## config.mk

```make
export PLATFORM = ihp-sg13g2
export DESIGN_NAME = cycle_timer
export DESIGN_NICKNAME = d
export VERILOG_FILES = /design/src/rtl/cycle_timer.sv
export SDC_FILE = /design/constraint.sdc
export NUM_CORES = 1
export LEC_CHECK = 0
export BUFFER_PORTS_ARGS = -buffer_cell sg13g2_buf_1
export CAP_MARGIN = 20
export CORE_UTILIZATION = 45
export DETAILED_ROUTE_END_ITERATION = 12
export SLEW_MARGIN = 10
export SYNTH_ARGS = -nofsm -noshare
export SYNTH_HDL_FRONTEND = slang
export SYNTH_SLANG_ARGS = --single-unit
```

## constraint.sdc

```tcl
create_clock -name CLK -period 1.8 [get_ports CLK]
set_input_delay 0 -clock CLK [delete_from_list [all_inputs] [get_ports CLK]]
set_output_delay 0 -clock CLK [all_outputs]
set_load 0.02 [all_outputs]
```

## src/rtl/cycle_timer.sv

```systemverilog
`default_nettype none
// ============================================================================
// Module      : cycle_timer
// Description : Free-running 64-bit machine timer with compare IRQ, prescaled
//               tick strobe and a word-addressed register port.
// Revision    : 1.0 - initial release
// ============================================================================
module cycle_timer #(
    parameter int          PRESC_W = 16,
    parameter logic [63:0] CMP_RST = 64'hFFFF_FFFF_FFFF_FFFF
) (
    input  logic        CLK,
    input  logic        RST_N,
    input  logic        WE,
    input  logic        RE,
    input  logic [2:0]  ADDR,
    input  logic [31:0] WDATA,
    output logic [31:0] RDATA,
    output logic        READY,
    output logic        TICK,
    output logic        IRQ
);

    localparam logic [2:0] c_ADDR_MTIME_LO = 3'd0;
    localparam logic [2:0] c_ADDR_MTIME_HI = 3'd1;
    localparam logic [2:0] c_ADDR_CMP_LO   = 3'd2;
    localparam logic [2:0] c_ADDR_CMP_HI   = 3'd3;
    localparam logic [2:0] c_ADDR_CTRL     = 3'd4;

    logic [63:0]        r_mtime;
    logic [63:0]        r_cmp;
    logic               r_en;
    logic [PRESC_W-1:0] r_presc;
    logic [PRESC_W-1:0] r_pcnt;
    logic [31:0]        r_shadow;
    logic [31:0]        r_rdata;
    logic               r_ready;
    logic               r_tick;
    logic               r_irq;

    logic               w_wr_lo;
    logic               w_wr_hi;
    logic               w_wr_cmp_lo;
    logic               w_wr_cmp_hi;
    logic               w_wr_ctrl;
    logic               w_inc;
    logic [31:0]        w_ctrl;
    logic [31:0]        w_rd_mux;

    assign w_wr_lo     = WE && (ADDR == c_ADDR_MTIME_LO);
    assign w_wr_hi     = WE && (ADDR == c_ADDR_MTIME_HI);
    assign w_wr_cmp_lo = WE && (ADDR == c_ADDR_CMP_LO);
    assign w_wr_cmp_hi = WE && (ADDR == c_ADDR_CMP_HI);
    assign w_wr_ctrl   = WE && (ADDR == c_ADDR_CTRL);

    assign w_inc  = r_en && (r_pcnt == r_presc);
    assign w_ctrl = 32'({r_presc, r_en});

    // mtime_hi returns the shadow so a lo-then-hi pair is coherent
    always_comb begin
        w_rd_mux = 32'd0;
        case (ADDR)
            c_ADDR_MTIME_LO: w_rd_mux = r_mtime[31:0];
            c_ADDR_MTIME_HI: w_rd_mux = r_shadow;
            c_ADDR_CMP_LO:   w_rd_mux = r_cmp[31:0];
            c_ADDR_CMP_HI:   w_rd_mux = r_cmp[63:32];
            c_ADDR_CTRL:     w_rd_mux = w_ctrl;
            default:         w_rd_mux = 32'd0;
        endcase
    end

    always_ff @(posedge CLK or negedge RST_N) begin
        if (!RST_N) begin
            r_mtime  <= 64'd0;
            r_cmp    <= CMP_RST;
            r_en     <= 1'b0;
            r_presc  <= '0;
            r_pcnt   <= '0;
            r_shadow <= 32'd0;
            r_rdata  <= 32'd0;
            r_ready  <= 1'b0;
            r_tick   <= 1'b0;
            r_irq    <= 1'b0;
        end else begin
            // software writes to mtime take priority over the increment
            if (w_wr_lo) begin
                r_mtime[31:0] <= WDATA;
            end else if (w_wr_hi) begin
                r_mtime[63:32] <= WDATA;
            end else if (w_inc) begin
                r_mtime <= r_mtime + 64'd1;
            end

            if (w_wr_cmp_lo) begin
                r_cmp[31:0] <= WDATA;
            end
            if (w_wr_cmp_hi) begin
                r_cmp[63:32] <= WDATA;
            end

            if (w_wr_ctrl) begin
                r_en    <= WDATA[0];
                r_presc <= WDATA[PRESC_W:1];
                r_pcnt  <= '0;
            end else if (r_en) begin
                r_pcnt <= w_inc ? '0 : r_pcnt + PRESC_W'(1);
            end

            r_tick <= w_inc;
            r_irq  <= (r_mtime >= r_cmp);

            // read data reflects state before any write on the same edge
            if (RE) begin
                r_ready <= 1'b1;
                r_rdata <= w_rd_mux;
                if (ADDR == c_ADDR_MTIME_LO) begin
                    r_shadow <= r_mtime[63:32];
                end
            end else begin
                r_ready <= 1'b0;
            end
        end
    end

    assign RDATA = r_rdata;
    assign READY = r_ready;
    assign TICK  = r_tick;
    assign IRQ   = r_irq;

endmodule
`default_nettype wire

```

## ihp-sg13g2_excerpts/config.mk

```make
# Some lines of ihp-sg13g2/config.mk
# A value set with ?= is a default, which the design's own settings replace.
export DONT_USE_CELLS += \
sg13g2_lgcp_1 \
sg13g2_sighold \
sg13g2_slgcp_1 \
sg13g2_dfrbp_2
export CORE_MARGIN ?= 17.5
export PLACE_DENSITY ?= 0.65
export MIN_ROUTING_LAYER    ?= Metal2
export MAX_ROUTING_LAYER    ?= Metal5
```

## ihp-sg13g2_excerpts/tech.lef

```lef
# Some lines of ihp-sg13g2/lef/sg13g2_tech.lef
LAYER Metal1
  TYPE ROUTING ;
  DIRECTION HORIZONTAL ;
  PITCH 0.42 ;
  WIDTH 0.16 ;
END Metal1
LAYER Metal2
  TYPE ROUTING ;
  DIRECTION VERTICAL ;
  PITCH 0.48 ;
  WIDTH 0.20 ;
END Metal2
LAYER Metal3
  TYPE ROUTING ;
  DIRECTION HORIZONTAL ;
  PITCH 0.42 ;
  WIDTH 0.20 ;
END Metal3
LAYER Metal4
  TYPE ROUTING ;
  DIRECTION VERTICAL ;
  PITCH 0.48 ;
  WIDTH 0.20 ;
END Metal4
LAYER Metal5
  TYPE ROUTING ;
  DIRECTION HORIZONTAL ;
  PITCH 0.42 ;
  WIDTH 0.20 ;
END Metal5
# Some lines of ihp-sg13g2/lef/sg13g2_stdcell.lef
SITE CoreSite
  CLASS CORE ;
  SIZE 0.48 BY 3.78 ;
END CoreSite
```

## ihp-sg13g2_excerpts/setRC.tcl

```tcl
# Some lines of ihp-sg13g2/setRC.tcl
# kohm/um and pF/um, for estimates until the routed wires are extracted.
set_layer_rc -layer Metal2 -resistance 2.53519E-03 -capacitance 1.69121E-04
set_layer_rc -layer Metal3 -resistance 1.54329E-03 -capacitance 1.82832E-04
set_layer_rc -layer Metal4 -resistance 6.31424E-04 -capacitance 1.66454E-04
set_layer_rc -layer Metal5 -resistance 6.84051E-04 -capacitance 8.57431E-05
set_wire_rc -signal -resistance 2.07259E-03 -capacitance 1.73072E-04
set_wire_rc -clock -resistance 2.48603E-03 -capacitance 1.44812E-04
```

## ihp-sg13g2_excerpts/cells.lib

```liberty
/* Parts of the Liberty data used for synthesis and timing (excerpt, values as in the source).
   Cells: for some kinds of gate, the type with the most instances after synthesis of run 1. Some
   cells of the worst setup path after layout of run 1 are included. Delay tables are given for some
   arcs of that path, cut to the rows and columns near its slews and loads. Everything else is left
   out. */
/* ihp-sg13g2/lib/sg13g2_stdcell_typ_1p20V_25C.lib */
library (sg13g2_stdcell_typ_1p20V_25C) {
  delay_model : table_lookup;
  capacitive_load_unit (1,pf);
  leakage_power_unit : "1pW";
  time_unit : "1ns";
  voltage_unit : "1V";
  nom_temperature : 25;
  nom_voltage : 1.2;
  operating_conditions (sg13g2_stdcell_typ_1p20V_25C) {
    process : 1;
    temperature : 25;
    voltage : 1.2;
  }
  lu_table_template (TIMING_DELAY_7x7ds1) {
    variable_1 : input_net_transition;
    variable_2 : total_output_net_capacitance;
  }
  cell (sg13g2_a21oi_1) {
    area : 9.072;
    cell_leakage_power : 114.477;
    pin (Y) {
      direction : "output";
      function : "!((A1*A2)+B1)";
      timing () {
        related_pin : "A2";
        timing_sense : negative_unate;
        timing_type : combinational;
        cell_fall (TIMING_DELAY_7x7ds1) {
          index_1 ("0.0186, 0.0966, 0.174");
          index_2 ("0.001, 0.0234, 0.039");
          values ( \
            "0.0437264, 0.138243, 0.202253", \
            "0.0725252, 0.175583, 0.240124", \
            "0.0914559, 0.207923, 0.275062" \
          );
        }
      }
    }
    pin (A1) {
      direction : "input";
      capacitance : 0.00301392;
      rise_capacitance : 0.00298592;
      fall_capacitance : 0.00304192;
    }
    pin (A2) {
      direction : "input";
      capacitance : 0.00304949;
      rise_capacitance : 0.00309582;
      fall_capacitance : 0.00300316;
    }
    pin (B1) {
      direction : "input";
      capacitance : 0.00287829;
      rise_capacitance : 0.0029488;
      fall_capacitance : 0.00280779;
    }
  }
  cell (sg13g2_and2_1) {
    area : 9.072;
    pin (X) {
      direction : "output";
      function : "(A*B)";
      timing () {
        related_pin : "A";
        timing_sense : positive_unate;
        timing_type : combinational;
        cell_rise (TIMING_DELAY_7x7ds1) {
          index_1 ("0.0186, 0.0966");
          index_2 ("0.001, 0.0234");
          values ( \
            "0.0662975, 0.135082", \
            "0.0984872, 0.168245" \
          );
        }
      }
    }
    pin (A) {
      direction : "input";
      capacitance : 0.00254256;
      rise_capacitance : 0.00254437;
      fall_capacitance : 0.00254074;
    }
    pin (B) {
      direction : "input";
      capacitance : 0.00253612;
      rise_capacitance : 0.0025895;
      fall_capacitance : 0.00248274;
    }
  }
  cell (sg13g2_buf_1) {
    area : 7.2576;
    cell_leakage_power : 110.317;
    pin (X) {
      direction : "output";
      function : "A";
    }
    pin (A) {
      direction : "input";
      capacitance : 0.00226339;
      rise_capacitance : 0.00229273;
      fall_capacitance : 0.00223405;
    }
  }
  cell (sg13g2_buf_2) {
    area : 9.072;
    pin (X) {
      direction : "output";
      function : "A";
      timing () {
        related_pin : "A";
        timing_sense : positive_unate;
        timing_type : combinational;
        cell_rise (TIMING_DELAY_7x7ds1) {
          index_1 ("0.0966, 0.174, 0.3294, 0.6408");
          index_2 ("0.001, 0.0468");
          values ( \
            "0.0935084, 0.164723", \
            "0.117733, 0.190429", \
            "0.152792, 0.229717", \
            "0.200937, 0.287749" \
          );
        }
      }
    }
    pin (A) {
      direction : "input";
      capacitance : 0.00261926;
      rise_capacitance : 0.002663;
      fall_capacitance : 0.00257552;
    }
  }
  cell (sg13g2_dfrbpq_1) {
    area : 48.9888;
    cell_leakage_power : 510.516;
    pin (Q) {
      direction : "output";
      function : "IQ";
      timing () {
        related_pin : "CLK";
        timing_sense : non_unate;
        timing_type : rising_edge;
        cell_rise (TIMING_DELAY_7x7ds1) {
          index_1 ("0.0186, 0.0966");
          index_2 ("0.0234, 0.039, 0.0648");
          values ( \
            "0.221556, 0.264872, 0.336742", \
            "0.259702, 0.303134, 0.374646" \
          );
        }
      }
    }
    pin (CLK) {
      direction : "input";
      capacitance : 0.00276968;
      rise_capacitance : 0.00296935;
      fall_capacitance : 0.00253673;
    }
    pin (D) {
      direction : "input";
      capacitance : 0.00141962;
      rise_capacitance : 0.00140953;
      fall_capacitance : 0.00142972;
    }
    pin (RESET_B) {
      direction : "input";
      capacitance : 0.00508666;
      rise_capacitance : 0.00509659;
      fall_capacitance : 0.00507838;
    }
    ff (IQ,IQN) {
      clear : "RESET_B'";
      clocked_on : "CLK";
      next_state : "D";
    }
  }
  cell (sg13g2_inv_1) {
    area : 5.4432;
    pin (Y) {
      direction : "output";
      function : "!(A)";
      timing () {
        related_pin : "A";
        timing_sense : negative_unate;
        timing_type : combinational;
        cell_fall (TIMING_DELAY_7x7ds1) {
          index_1 ("0.0186, 0.0966");
          index_2 ("0.001, 0.0234");
          values ( \
            "0.0198838, 0.0721482", \
            "0.0396842, 0.11785" \
          );
        }
      }
    }
    pin (A) {
      direction : "input";
      capacitance : 0.00286745;
      rise_capacitance : 0.0029192;
      fall_capacitance : 0.00281571;
    }
  }
  cell (sg13g2_nand2_1) {
    area : 7.2576;
    cell_leakage_power : 81.2456;
    pin (Y) {
      direction : "output";
      function : "!(A*B)";
    }
    pin (A) {
      direction : "input";
      capacitance : 0.00288593;
      rise_capacitance : 0.00292764;
      fall_capacitance : 0.00284422;
    }
    pin (B) {
      direction : "input";
      capacitance : 0.00297812;
      rise_capacitance : 0.00309603;
      fall_capacitance : 0.0028602;
    }
  }
  cell (sg13g2_nor4_2) {
    area : 21.7728;
    pin (Y) {
      direction : "output";
      function : "!(A+B+C+D)";
      timing () {
        related_pin : "D";
        timing_sense : negative_unate;
        timing_type : combinational;
        cell_rise (TIMING_DELAY_7x7ds1) {
          index_1 ("0.0966, 0.174");
          index_2 ("0.001, 0.0468");
          values ( \
            "0.0865372, 0.365531", \
            "0.10441, 0.392836" \
          );
        }
      }
    }
    pin (A) {
      direction : "input";
      capacitance : 0.00575888;
      rise_capacitance : 0.00569235;
      fall_capacitance : 0.0058254;
    }
    pin (B) {
      direction : "input";
      capacitance : 0.00571716;
      rise_capacitance : 0.00569981;
      fall_capacitance : 0.0057345;
    }
    pin (C) {
      direction : "input";
      capacitance : 0.00567206;
      rise_capacitance : 0.00570015;
      fall_capacitance : 0.00564397;
    }
    pin (D) {
      direction : "input";
      capacitance : 0.00553397;
      rise_capacitance : 0.00571868;
      fall_capacitance : 0.00534926;
    }
  }
  cell (sg13g2_o21ai_1) {
    area : 9.072;
    cell_leakage_power : 126.64;
    pin (Y) {
      direction : "output";
      function : "!((A1+A2)*B1)";
    }
    pin (A1) {
      direction : "input";
      capacitance : 0.00337155;
      rise_capacitance : 0.00346418;
      fall_capacitance : 0.00327892;
    }
    pin (A2) {
      direction : "input";
      capacitance : 0.0033406;
      rise_capacitance : 0.00352754;
      fall_capacitance : 0.00315366;
    }
    pin (B1) {
      direction : "input";
      capacitance : 0.00320963;
      rise_capacitance : 0.00329962;
      fall_capacitance : 0.00311964;
    }
  }
}
```

**After elaboration in Yosys (flattened, before gate mapping)**

Cells that the tools add are included.

- Register bits after elaboration: 228
- Bits in latches: 0
- RAM bits: 0
- Memory bits (read-only): 0
- Logic and storage cells: 44
- Memories kept: 0

- $add $sub $neg: 2
- Multiply operators: 0
- Div/mod/pow operators: 0
- $lt $le $gt $ge: 1
- Equality and inequality tests: 6
- Shift operators: 0
- Mux-type cells: 9
- Bitwise logic cells: 1
- Reductions and logical operators: 13

Operators with widths:

| operator | number |
|---|---|
| $pmux W32 S5 | 1 |
| $mux W32 | 3 |
| $add A64 B1 Y64 const B | 1 |
| $ge A64 B64 Y1 | 1 |
| $mux W64 | 1 |
| $mux W16 | 3 |
| $add A16 B1 Y16 const B | 1 |
| $eq A16 B16 Y1 | 1 |
| $eq A3 B2 Y1 const B | 2 |
| $logic_and A1 B1 Y1 | 6 |
| $reduce_and A2 Y1 | 3 |
| $reduce_bool A2 Y1 | 3 |
| $eq A3 B1 Y1 const B | 1 |
| $eq A3 B3 Y1 const B | 1 |
| $logic_not A3 Y1 | 1 |
| $ne A2 B2 Y1 const B | 1 |
| $mux W1 | 1 |
| $not A1 Y1 | 1 |

**Depth between registers and ports, before layout**

Gate-level depths: netlist of run 1.

- Word-level depth: 5
- Depth in mapped cells: 12
- Mapped depth without buffers: 9

**Least setup slack after synthesis of run 1**

Ideal clock, no wire load.

- Path kind: flip-flop to flip-flop
- Start point: register r_mtime[35]
- End point: register r_mtime[62]
- Library setup time: 130 ps
- Arrival: 1543 ps
- Data required time: 1670 ps
- Slack: 127 ps
- Stages on the path, launching flop included: 13
- Period minus slack after synthesis: 1673 ps
- Path through: dfrbpq_1 buf_2 and4_1 and4_1 buf_1 nand3_1 buf_8 nor3_2 nand3_1 buf_4 nand3b_1 mux2_1 o21ai_1

- Cells in the longest elaborated chain, start to end: 3

RTL lines:

| item | line | text |
|---|---|---|
| start: declaration | 30 | `logic [63:0] r_mtime;` |
| start signal: assignment | 91 | `r_mtime <= r_mtime + 64'd1;` |
| $add A64 B1 Y64 | 91 |  |
| $mux W64 | 90 | `end else if (w_inc) begin` |
| $mux W32 | 88 | `end else if (w_wr_hi) begin` |

Every way passes these cells. The select of a mux whose other input is x is not followed.
A chain may end at the register's enable or synchronous reset.

**Worst setup path in the final report of run 1**

- Start point: register r_mtime[4]
- End point: register r_mtime[21]

- Cells in the longest elaborated chain, start to end: 4

RTL lines:

| item | line | text |
|---|---|---|
| $add A64 B1 Y64 | 91 |  |
| $mux W64 | 90 |  |
| $mux W32 | 88 |  |
| $mux W32 | 86 | `if (w_wr_lo) begin` |

Every way passes these cells. The select of a mux whose other input is x is not followed.

**Cells and area after synthesis of run 1, for the excerpt's cell types**

Instances and area:

| cell | number | area of all instances (um2) |
|---|---|---|
| o21ai_1 | 251 | 2277.1 |
| dfrbpq_1 | 228 | 11169.4 |
| nand2_1 | 152 | 1103.2 |
| buf_1 | 119 | 863.7 |
| a21oi_1 | 116 | 1052.4 |
| inv_1 | 87 | 473.6 |
| and2_1 | 26 | 235.9 |
| buf_2 | 7 | 63.5 |
| nor4_2 | 1 | 21.8 |
| other types (28) | 510 | 6350.0 |
| total | 1497 | 23610.4 |

**Slew, load and delay along the final worst setup path of run 1**

Extracted parasitics: loads include the wires, and delays are computed at the effective capacitance, not at the whole load.

- Path kind: flip-flop to flip-flop
- Launch clock arrival: 0.2856 ns

Arc by arc:

| cell | timing arc | edges | input wire delay (ns) | input transition (ns) | fanout | load capacitance (pF) | arc delay (ns) | output arrival (ns) |
|---|---|---|---|---|---|---|---|---|
| dfrbpq_1 | CLK->Q | rise->rise | 0.0000 | 0.0250 | 6 | 0.0244 | 0.2274 | 0.5129 |
| nand3_1 | B->Y | rise->fall | 0.0001 | 0.1049 | 3 | 0.0172 | 0.1860 | 0.6990 |
| nor4_2 | D->Y | fall->rise | 0.0003 | 0.1673 | 2 | 0.0184 | 0.2120 | 0.9114 |
| buf_2 | A->X | rise->rise | 0.0003 | 0.2175 | 7 | 0.0316 | 0.1766 | 1.0883 |
| and2_1 | A->X | rise->rise | 0.0005 | 0.0779 | 3 | 0.0182 | 0.1440 | 1.2328 |
| inv_1 | A->Y | rise->fall | 0.0003 | 0.0855 | 3 | 0.0156 | 0.0853 | 1.3184 |
| nor4_1 | D->Y | fall->rise | 0.0002 | 0.0670 | 1 | 0.0056 | 0.1412 | 1.4598 |
| buf_1 | A->X | rise->rise | 0.0001 | 0.1545 | 4 | 0.0181 | 0.1494 | 1.6093 |
| a21oi_1 | A2->Y | rise->fall | 0.0002 | 0.0831 | 1 | 0.0053 | 0.0869 | 1.6964 |
| nand2b_1 | A_N->Y | fall->fall | 0.0001 | 0.0627 | 1 | 0.0035 | 0.0916 | 1.7882 |
| a22oi_1 | B1->Y | fall->rise | 0.0000 | 0.0500 | 1 | 0.0036 | 0.0847 | 1.8729 |

- Arrival: 1.8729 ns
- Data required time: 1.9671 ns
- Slack: 0.0942 ns

==> run summary, run 1 <==
most area-hungry cell type in the Yosys netlist: dfrbpq_1
GR Util Metal3: 16.7%
Hold EP: r_cmp[13]
Fin Clk Skew: 12.6 ps
Worst-Skew Late Latency: 300 ps
sequential power share: 55.9%
static leakage: 1700 nW
WL/cell: 31.0 um
HP Class: input pin to register
worst vdd ir: 0.00991 V
layout cell share with drive strength beyond 1: 5.69%
H-tree depth: 3
Layout Cells excl Fill: 1722
achievable frequency: 0.586 GHz
Sw Share: 22.3%
max-fanout violation count: 0
Worst Path Buf+Inv: 3
Final HPWL DP: 41600 um
Vias/cell: 6.74
number of nets in the layout: 1759
Metal4 routed WL: 2110 um
status: finished, final reports clean
CTS tree: done
Total GRT Usage: 9.92%
clock sink total: 228
synth warn: 1
number of buffers inserted by port buffering: 73
starting density of the core: 45.6%
top cells by area, synth: dfrbpq_1, o21ai_1, nand2_1
Synth top area share: 47.3%
Pwr Density: 564 mW/mm^2
Worst R2R Setup Slack: 90 ps
worst hold slack: 22.0 ps
clock slew at reported path FFs: 30 ps
hold depth: 2
Setup crit start kind: register
vias in the first global route: 11535
pin count of the biggest net entering global routing: 9
# placed instances: 1636
die area: 0.0697 mm^2
final hold vios: 0
synthesized flop and latch total: 228
Avg Inst Size Synth: 15.8 um^2
Rows: 60
Crit Reg-Reg Endpoint: r_mtime[21]
Cells after Synth: 1497
min Tclk post-route: 1710 ps
CP max FO: 7
relative slew slack: 83.6%
die height: 264 um
gr ovfl total: 0
routing usage on Metal2: 23.5%
n_diodes: 0
min-delay src: WDATA[13]
WL final: 53400 um
Max clock buf depth: 3
FF-to-FF path depth: 10
Sum Neg Setup Slack: 0 ps
initial drt markers: 741
GPL Wtd Cong: 0.485
endpoints failing setup: 0
Comb pwr share: 14.4%
NetSw: 0.00339 W
first-pass GRT wire length: 81000 um
slowest library cell on the worst path: dfrbpq_1
Tcrit/Tclk final: 94.8%
nature of the critical path endpoint: register
# IOs: 74
Main synth FF type: dfrbpq_1
clock root buffer: buf_8
cell family with most CP delay: simple AND/OR/NAND/NOR gates
CP arrival: 1870 ps
Clock power frac: 29.7%
CP required: 1970 ps
Syn Nets: 1536
initial antenna violation count: 0
count of maximum capacitance violations: 0
Metal4 Resource Use GR: 0.130%
inserted tap cell count: 0
critical-path cell list: nand3_1, nor4_2, buf_2, and2_1, inv_1, nor4_1, buf_1, a21oi_1, nand2b_1, a22oi_1
Metal3 WL: 24700 um
P&R area growth vs syn: 14.0%
layer with the highest usage: Metal2
most frequent cells in the layout: buf_1, o21ai_1, dfrbpq_1
Num CTS Buffers: 38
core area: 0.0518 mm^2
CP Class: register to register
TritonRoute pass-1 iters: 5
total power: 0.0152 W
worst slew pin tran: 411 ps
Die Width: 264 um
most common cell after layout, fill and taps aside: buf_1
Metal2 wire length: 26600 um
via count: 11601
Synth Cell Area: 0.0236 mm^2
max incr delay on CP: 230 ps
max-slew violations: 0
sequential fraction of the synthesis area: 47.3%
FF-to-FF Start: r_mtime[4]
DRC viols: 0
internal cell power: 0.0118 W
Netlist cell types: 37
Post-DRT Antenna Nets: 0
[through the flow]
stage	worst slack, ps	utilization [%]	cell area (um^2)
2_1_floorplan	127	-	23600
3_3_place_gp	-204	47.4	24600
3_5_place_dp	-185	47.4	24600
4_1_cts	7.88	51.5	26700
5_1_grt	-11.9	52.0	26900
6_report	94.2	52.0	26900
[worst reg2reg max path, stage delays in order, from the launching register on]
cell and delay [ps]:
dfrbpq_1 230, nand3_1 190, nor4_2 210, buf_2 180, and2_1 140, inv_1 90
nor4_1 140, buf_1 150, a21oi_1 90, nand2b_1 90, a22oi_1 80
[cells by family after synthesis]
group	Yosys count	synth area share (%)
flops	228	47.3
xor+xnor	57	3.50
compound gates	450	18.2
simple gates	465	16.9
mux	73	7.30
buf+inv	224	6.77
[how the worst max path moves through the flow]
stage	cells after the start	slack (ps)	start	to
6_report	10	90	r_mtime[4]	r_mtime[21]
3_3_place_gp	8	-200	r_mtime[54]	IRQ
2_1_floorplan	12	130	r_mtime[35]	r_mtime[62]
4_1_cts	8	8	r_mtime[25]	r_mtime[63]
5_1_grt	9	-10	r_mtime[25]	r_mtime[63]
3_5_place_dp	8	-180	r_mtime[54]	IRQ
[layout make-up]
cell class	count	area [um^2]
timing repair buffer	319	2670
sequential	228	11200
clock buffer	41	1660
clock inverter	1	10.9
fill	2967	24900
multi-input combinational	1045	10900
inverter	88	483
[Yosys cell counts (2+ instances only)]
cell type	instances
o21ai_1	251
dfrbpq_1	228
nand2_1	152
buf_1	119
a21oi_1	116
nor2_1	95
inv_1	87
a22oi_1	59
mux2_1	53
nand3_1	41
nand2b_1	40
xor2_1	35
and2_1	26
nor3_1	22
xnor2_1	22
mux4_1	20
nand4_1	18
nor4_1	16
a21o_1	14
nand3b_1	14
a221oi_1	10
nor2b_1	9
and4_1	7
buf_2	7
or2_1	6
and3_1	5
buf_4	5
buf_8	5
nor2_2	3
or3_1	3
nand2_2	2
nor3_2	2
[sequential cells by signal, summed over array words and instances (netlist names)]
signal / count
TICK: 1
READY: 1
r_en: 1
r_pcnt: 16
IRQ: 1
r_shadow: 32
r_mtime: 64
r_cmp: 64
RDATA: 32
r_presc: 16
[metal layers]
layer / vias to the layer above / share of wire [%]
Metal5: - / 0.021
Metal4: 4 / 4.0
Metal3: 374 / 46
Metal2: 5379 / 50
Metal1: 5844 / -
[power by group through the flow]
stage	Combinational, W	Clock, W	Sequential, W
5_1_grt	0.00242	0.00471	0.00858
4_1_cts	0.00215	0.00452	0.00848
6_report	0.00218	0.00451	0.00849
2_1_floorplan	0.00156	0	0.00832
3_5_place_dp	0.00210	0	0.00853
3_3_place_gp	0.00206	0	0.00851
[timing repair]
item | 4_1_cts | 5_1_grt
pin swaps | 1 | 12
resized for setup | 1 | 23
endpoints found under the setup margin | 5 | 55
endpoints found under the hold margin | 59 | 0
hold buffers | 25 | 0
cloned | 0 | 0
setup buffers | 2 | 17
Power figures use the tool's default switching activity.
==> inputs of run 2 (changes only) <==
Clock period 1.8 ns to 2.1 ns, I/O delays scaled along.
==> run summary, run 2 (same netlist as run 1, synthesis figures left out) <==
endpoints failing setup: 0
number of nets in the layout: 1725
Max clock buf depth: 3
CP required: 2270 ps
WL/cell: 31.6 um
final hold vios: 0
Metal4 routed WL: 2280 um
WL final: 53300 um
register area: 0.0112 mm^2
min-delay src: RE
Layout Cells excl Fill: 1688
fillers: 2944
Rows: 60
CTS tree: done
Setup crit start kind: register
# placed instances: 1610
Worst R2R Setup Slack: 140 ps
n_diodes: 0
Final HPWL DP: 41100 um
via count: 11552
Multi-input gate area: 0.0108 mm^2
clock sink total: 228
most frequent cells in the layout: o21ai_1, buf_1, dfrbpq_1
clock slew at reported path FFs: 20 ps
number of buffers inserted by port buffering: 73
Worst-Skew Late Latency: 300 ps
CP max FO: 8
# IOs: 74
Metal3 WL: 24800 um
inserted tap cell count: 0
Metal2 wire length: 26200 um
achievable frequency: 0.511 GHz
min Tclk post-route: 1960 ps
max-slew violations: 0
H-tree depth: 3
worst vdd ir: 0.0147 V
pin count of the biggest net entering global routing: 9
P&R area growth vs syn: 12.4%
worst slew pin tran: 437 ps
static leakage: 1730 nW
relative slew slack: 82.6%
Fin Clk Skew: 6.58 ps
HP Class: input pin to register
CP Launch Point: r_mtime[0]
Sum Neg Setup Slack: 0 ps
PostCTS Resize Cnt: 0
first-pass GRT wire length: 81000 um
CP Class: register to register
Regs by FF count: r_cmp: 64 flops, r_mtime: 64 flops
initial drt markers: 859
die height: 264 um
RSZ-0062 raised after global routing: false
nature of the critical path endpoint: register
layout cell share with drive strength beyond 1: 3.73%
gr ovfl total: 0
DP Worst Slack: 78.4 ps
CP arrival: 2120 ps
initial antenna violation count: 0
DRC viols: 0
Total GRT Usage: 9.96%
FF-to-FF Start: r_mtime[0]
Top Metal Used: Metal5
most common cell after layout, fill and taps aside: o21ai_1
GPL Wtd Cong: 0.474
Num CTS Buffers: 38
TritonRoute pass-1 iters: 5
starting density of the core: 45.6%
Pwr Density: 490 mW/mm^2
count of maximum capacitance violations: 0
die area: 0.0697 mm^2
Tcrit/Tclk final: 93.2%
final setup margin: 142 ps
Post-DRT Antenna Nets: 0
vias in the first global route: 11487
max-fanout violation count: 0
Vias/cell: 6.84
Final Cell Area: 0.0265 mm^2
Die Width: 264 um
status: finished, final reports clean
core area: 0.0518 mm^2
cell area after placement: 0.0243 mm^2
clock root buffer: buf_8
==> run 2: cell count changes in the layout (fill, tap and decap cells not counted), moves of 4 or more <==
| cell | change |
|---|---|
| nor4_1 | +4 |
| dlygate4sd3_1 | +4 |
| buf_1 | -18 |
| buf_2 | -14 |
| nor4_2 | -4 |
| buf_4 | -4 |
==> run 2: final timing paths <==
path / to / depth (start not counted)
worst max-delay path: r_mtime[49] / 9
worst min-delay path: RDATA[18] / 2
worst max register to register: r_mtime[49] / 9
worst min register to register: r_shadow[1] / 2
max in group asynchronous: r_mtime[39] / 4
min in group asynchronous: RDATA[22] / 2
==> run 2: power breakdown <==
| part | internal, W | total [W] | switching (W) |
|---|---|---|---|
| clock | 0.00253 | 0.00389 | 0.00136 |
| combinational | 0.000770 | 0.00179 | 0.00102 |
| sequential | 0.00678 | 0.00732 | 0.000545 |
==> run 2: worst max-delay path, stage by stage (launching register included) <==
cell,delay (ps)
dfrbpq_1,250
nand3_1,210
nor4_2,320
nand3b_1,190
buf_1,210
nor2_2,170
and3_1,220
nand3_1,110
o21ai_1,70
a22oi_1,90
==> run 2: metrics by stage <==
stage | utilization (%) | hold WS (ps) | total power, W
2_1_floorplan | - | 32.2 | 0.00847
3_3_place_gp | 47.0 | 227 | 0.00905
3_5_place_dp | 47.0 | 228 | 0.00908
4_1_cts | 51.1 | 14.4 | 0.0130
5_1_grt | 51.2 | 13.9 | 0.0134
6_report | 51.2 | 22.6 | 0.0130
==> run 2: routing by layer <==
layer / GRT usage, % / vias to the layer above
Metal4: 0.260 / 2
Metal2: 23.5 / 5410
Metal5: 0 / -
Metal1: - / 5783
Metal3: 16.7 / 357
==> run 2: cell type report <==
| type | count | share of cell area [%] |
|---|---|---|
| clock buffer | 41 | 6.27 |
| clock inverter | 1 | 0.0410 |
| inverter | 88 | 1.81 |
| multi-input combinational | 1045 | 40.9 |
| sequential | 228 | 42.1 |
| timing repair buffer | 285 | 8.93 |
==> run 2: repair_timing <==
item,in CTS,in global routing
endpoints found under the hold margin,68,0
endpoints found under the setup margin,0,6
hold buffers,29,0
setup buffers,0,7
==> inputs of run 3 (changes only) <==
Settings changed: CAP_MARGIN 20 to 15, SETUP_SLACK_MARGIN set to 0.2.
==> run summary, run 3 (same netlist as run 1, synthesis figures left out) <==
CP Class: register to register
GPL Wtd Cong: 0.474
max-slew violations: 0
CTS tree: done
achievable frequency: 0.552 GHz
# IOs: 74
pin count of the biggest net entering global routing: 9
slowest library cell on the worst path: dfrbpq_1
initial antenna violation count: 0
total power: 0.0130 W
max-fanout violation count: 0
count of maximum capacitance violations: 0
vias in the first global route: 11510
CP required: 2270 ps
most common cell after layout, fill and taps aside: o21ai_1
DRC viols: 0
clock slew at reported path FFs: 30 ps
via count: 11550
initial drt markers: 819
max incr delay on CP: 250 ps
Post-DRT Antenna Nets: 0
Total GRT Usage: 9.98%
number of buffers inserted by port buffering: 73
most frequent cells in the layout: o21ai_1, buf_1, dfrbpq_1
P&R area growth vs syn: 12.8%
cell family with most CP delay: buffers and inverters
Pwr Density: 488 mW/mm^2
endpoints failing setup: 0
TritonRoute pass-1 iters: 5
Die Width: 264 um
worst slew pin tran: 438 ps
CP arrival: 1980 ps
RSZ-0062 raised after global routing: true
gr ovfl total: 0
Tcrit/Tclk final: 86.3%
fillers: 2945
Sum Neg Setup Slack: 0 ps
Fin Clk Skew: 7.02 ps
inserted tap cell count: 0
layout cell share with drive strength beyond 1: 4.43%
Worst Path Buf+Inv: 3
final hold vios: 0
static leakage: 1730 nW
Rows: 60
number of nets in the layout: 1730
status: finished, final reports clean
Worst-Skew Late Latency: 300 ps
die area: 0.0697 mm^2
first-pass GRT wire length: 81100 um
cell mode on critical path: buf_1
WL final: 53400 um
Final Util: 51.4%
min Tclk post-route: 1810 ps
Vias/cell: 6.82
clock sink total: 228
relative slew slack: 82.5%
H-tree depth: 3
Max clock buf depth: 3
Regs by FF count: r_cmp: 64 flops, r_mtime: 64 flops
nature of the critical path endpoint: register
HP Class: input pin to register
worst vdd ir: 0.0147 V
die height: 264 um
Num CTS Buffers: 38
WL/cell: 31.6 um
core area: 0.0518 mm^2
worst hold slack: 19.9 ps
clock root buffer: buf_8
Final HPWL DP: 41100 um
starting density of the core: 45.6%
n_diodes: 0
CP max FO: 8
critical-path cell list: xor2_1, nor4_1, nand4_1, or2_2, a21oi_1, buf_1, buf_1, buf_1, a22oi_1
Setup crit start kind: register
## run 3: cell count changes in the layout (fill, tap and decap cells not counted), sizes merged
cell  before  now
buf      297  302
## run 3: what timing repair did
action                                 4_1_cts  5_1_grt
endpoints found under the hold margin       68        0
gates resized for setup                      0       11
hold buffers                                29        0
setup endpoints to repair                   10       51
setup buffers                                4        8
pin swaps                                    4        5
## run 3: final cells by class
class	instances	area (um^2)	area share (%)
repair buffers	290	2430	9.10
clock inverters	1	10.9	0.0409
clock buffers	41	1660	6.24
multi-input cells	1045	10900	40.9
inverters	88	481	1.80
flip-flops and latches	228	11200	41.9
## run 3: worst paths after layout
check | from | end | slack [ps] | cells past startpoint
min | WDATA[4] | r_cmp[36] | 20 | 2
max in group asynchronous | RST_N | r_mtime[39] | 1200 | 4
min in group asynchronous | RST_N | RDATA[22] | 320 | 2
max | r_pcnt[0] | r_mtime[14] | 290 | 9
max reg2reg | r_pcnt[0] | r_mtime[14] | 290 | 9
min reg2reg | r_shadow[1] | r_shadow[1] | 280 | 2
## run 3: layer usage
layer   vias to the layer above  wire, um  track usage [%]
Metal5                        -         3                0
Metal4                        2      2400            0.260
Metal3                      365     24900             16.8
Metal2                     5394     26100             23.5
Metal1                     5789         -                -
## run 3: power breakdown
part | switching, W | internal [W]
combinational | 0.00102 | 0.000773
clock | 0.00136 | 0.00253
sequential | 0.000542 | 0.00678
total | 0.00292 | 0.0101
## run 3: metrics by stage
stage / cell area, um^2 / instances / worst slack, ps
3_5_place_dp: 24300 / 1610 / 78.4
4_1_cts: 26500 / 1685 / 217
5_1_grt: 26600 / 1693 / 138
3_3_place_gp: 24300 / 1610 / 146
2_1_floorplan: 23600 / 1497 / 427
6_report: 26600 / 1693 / 288
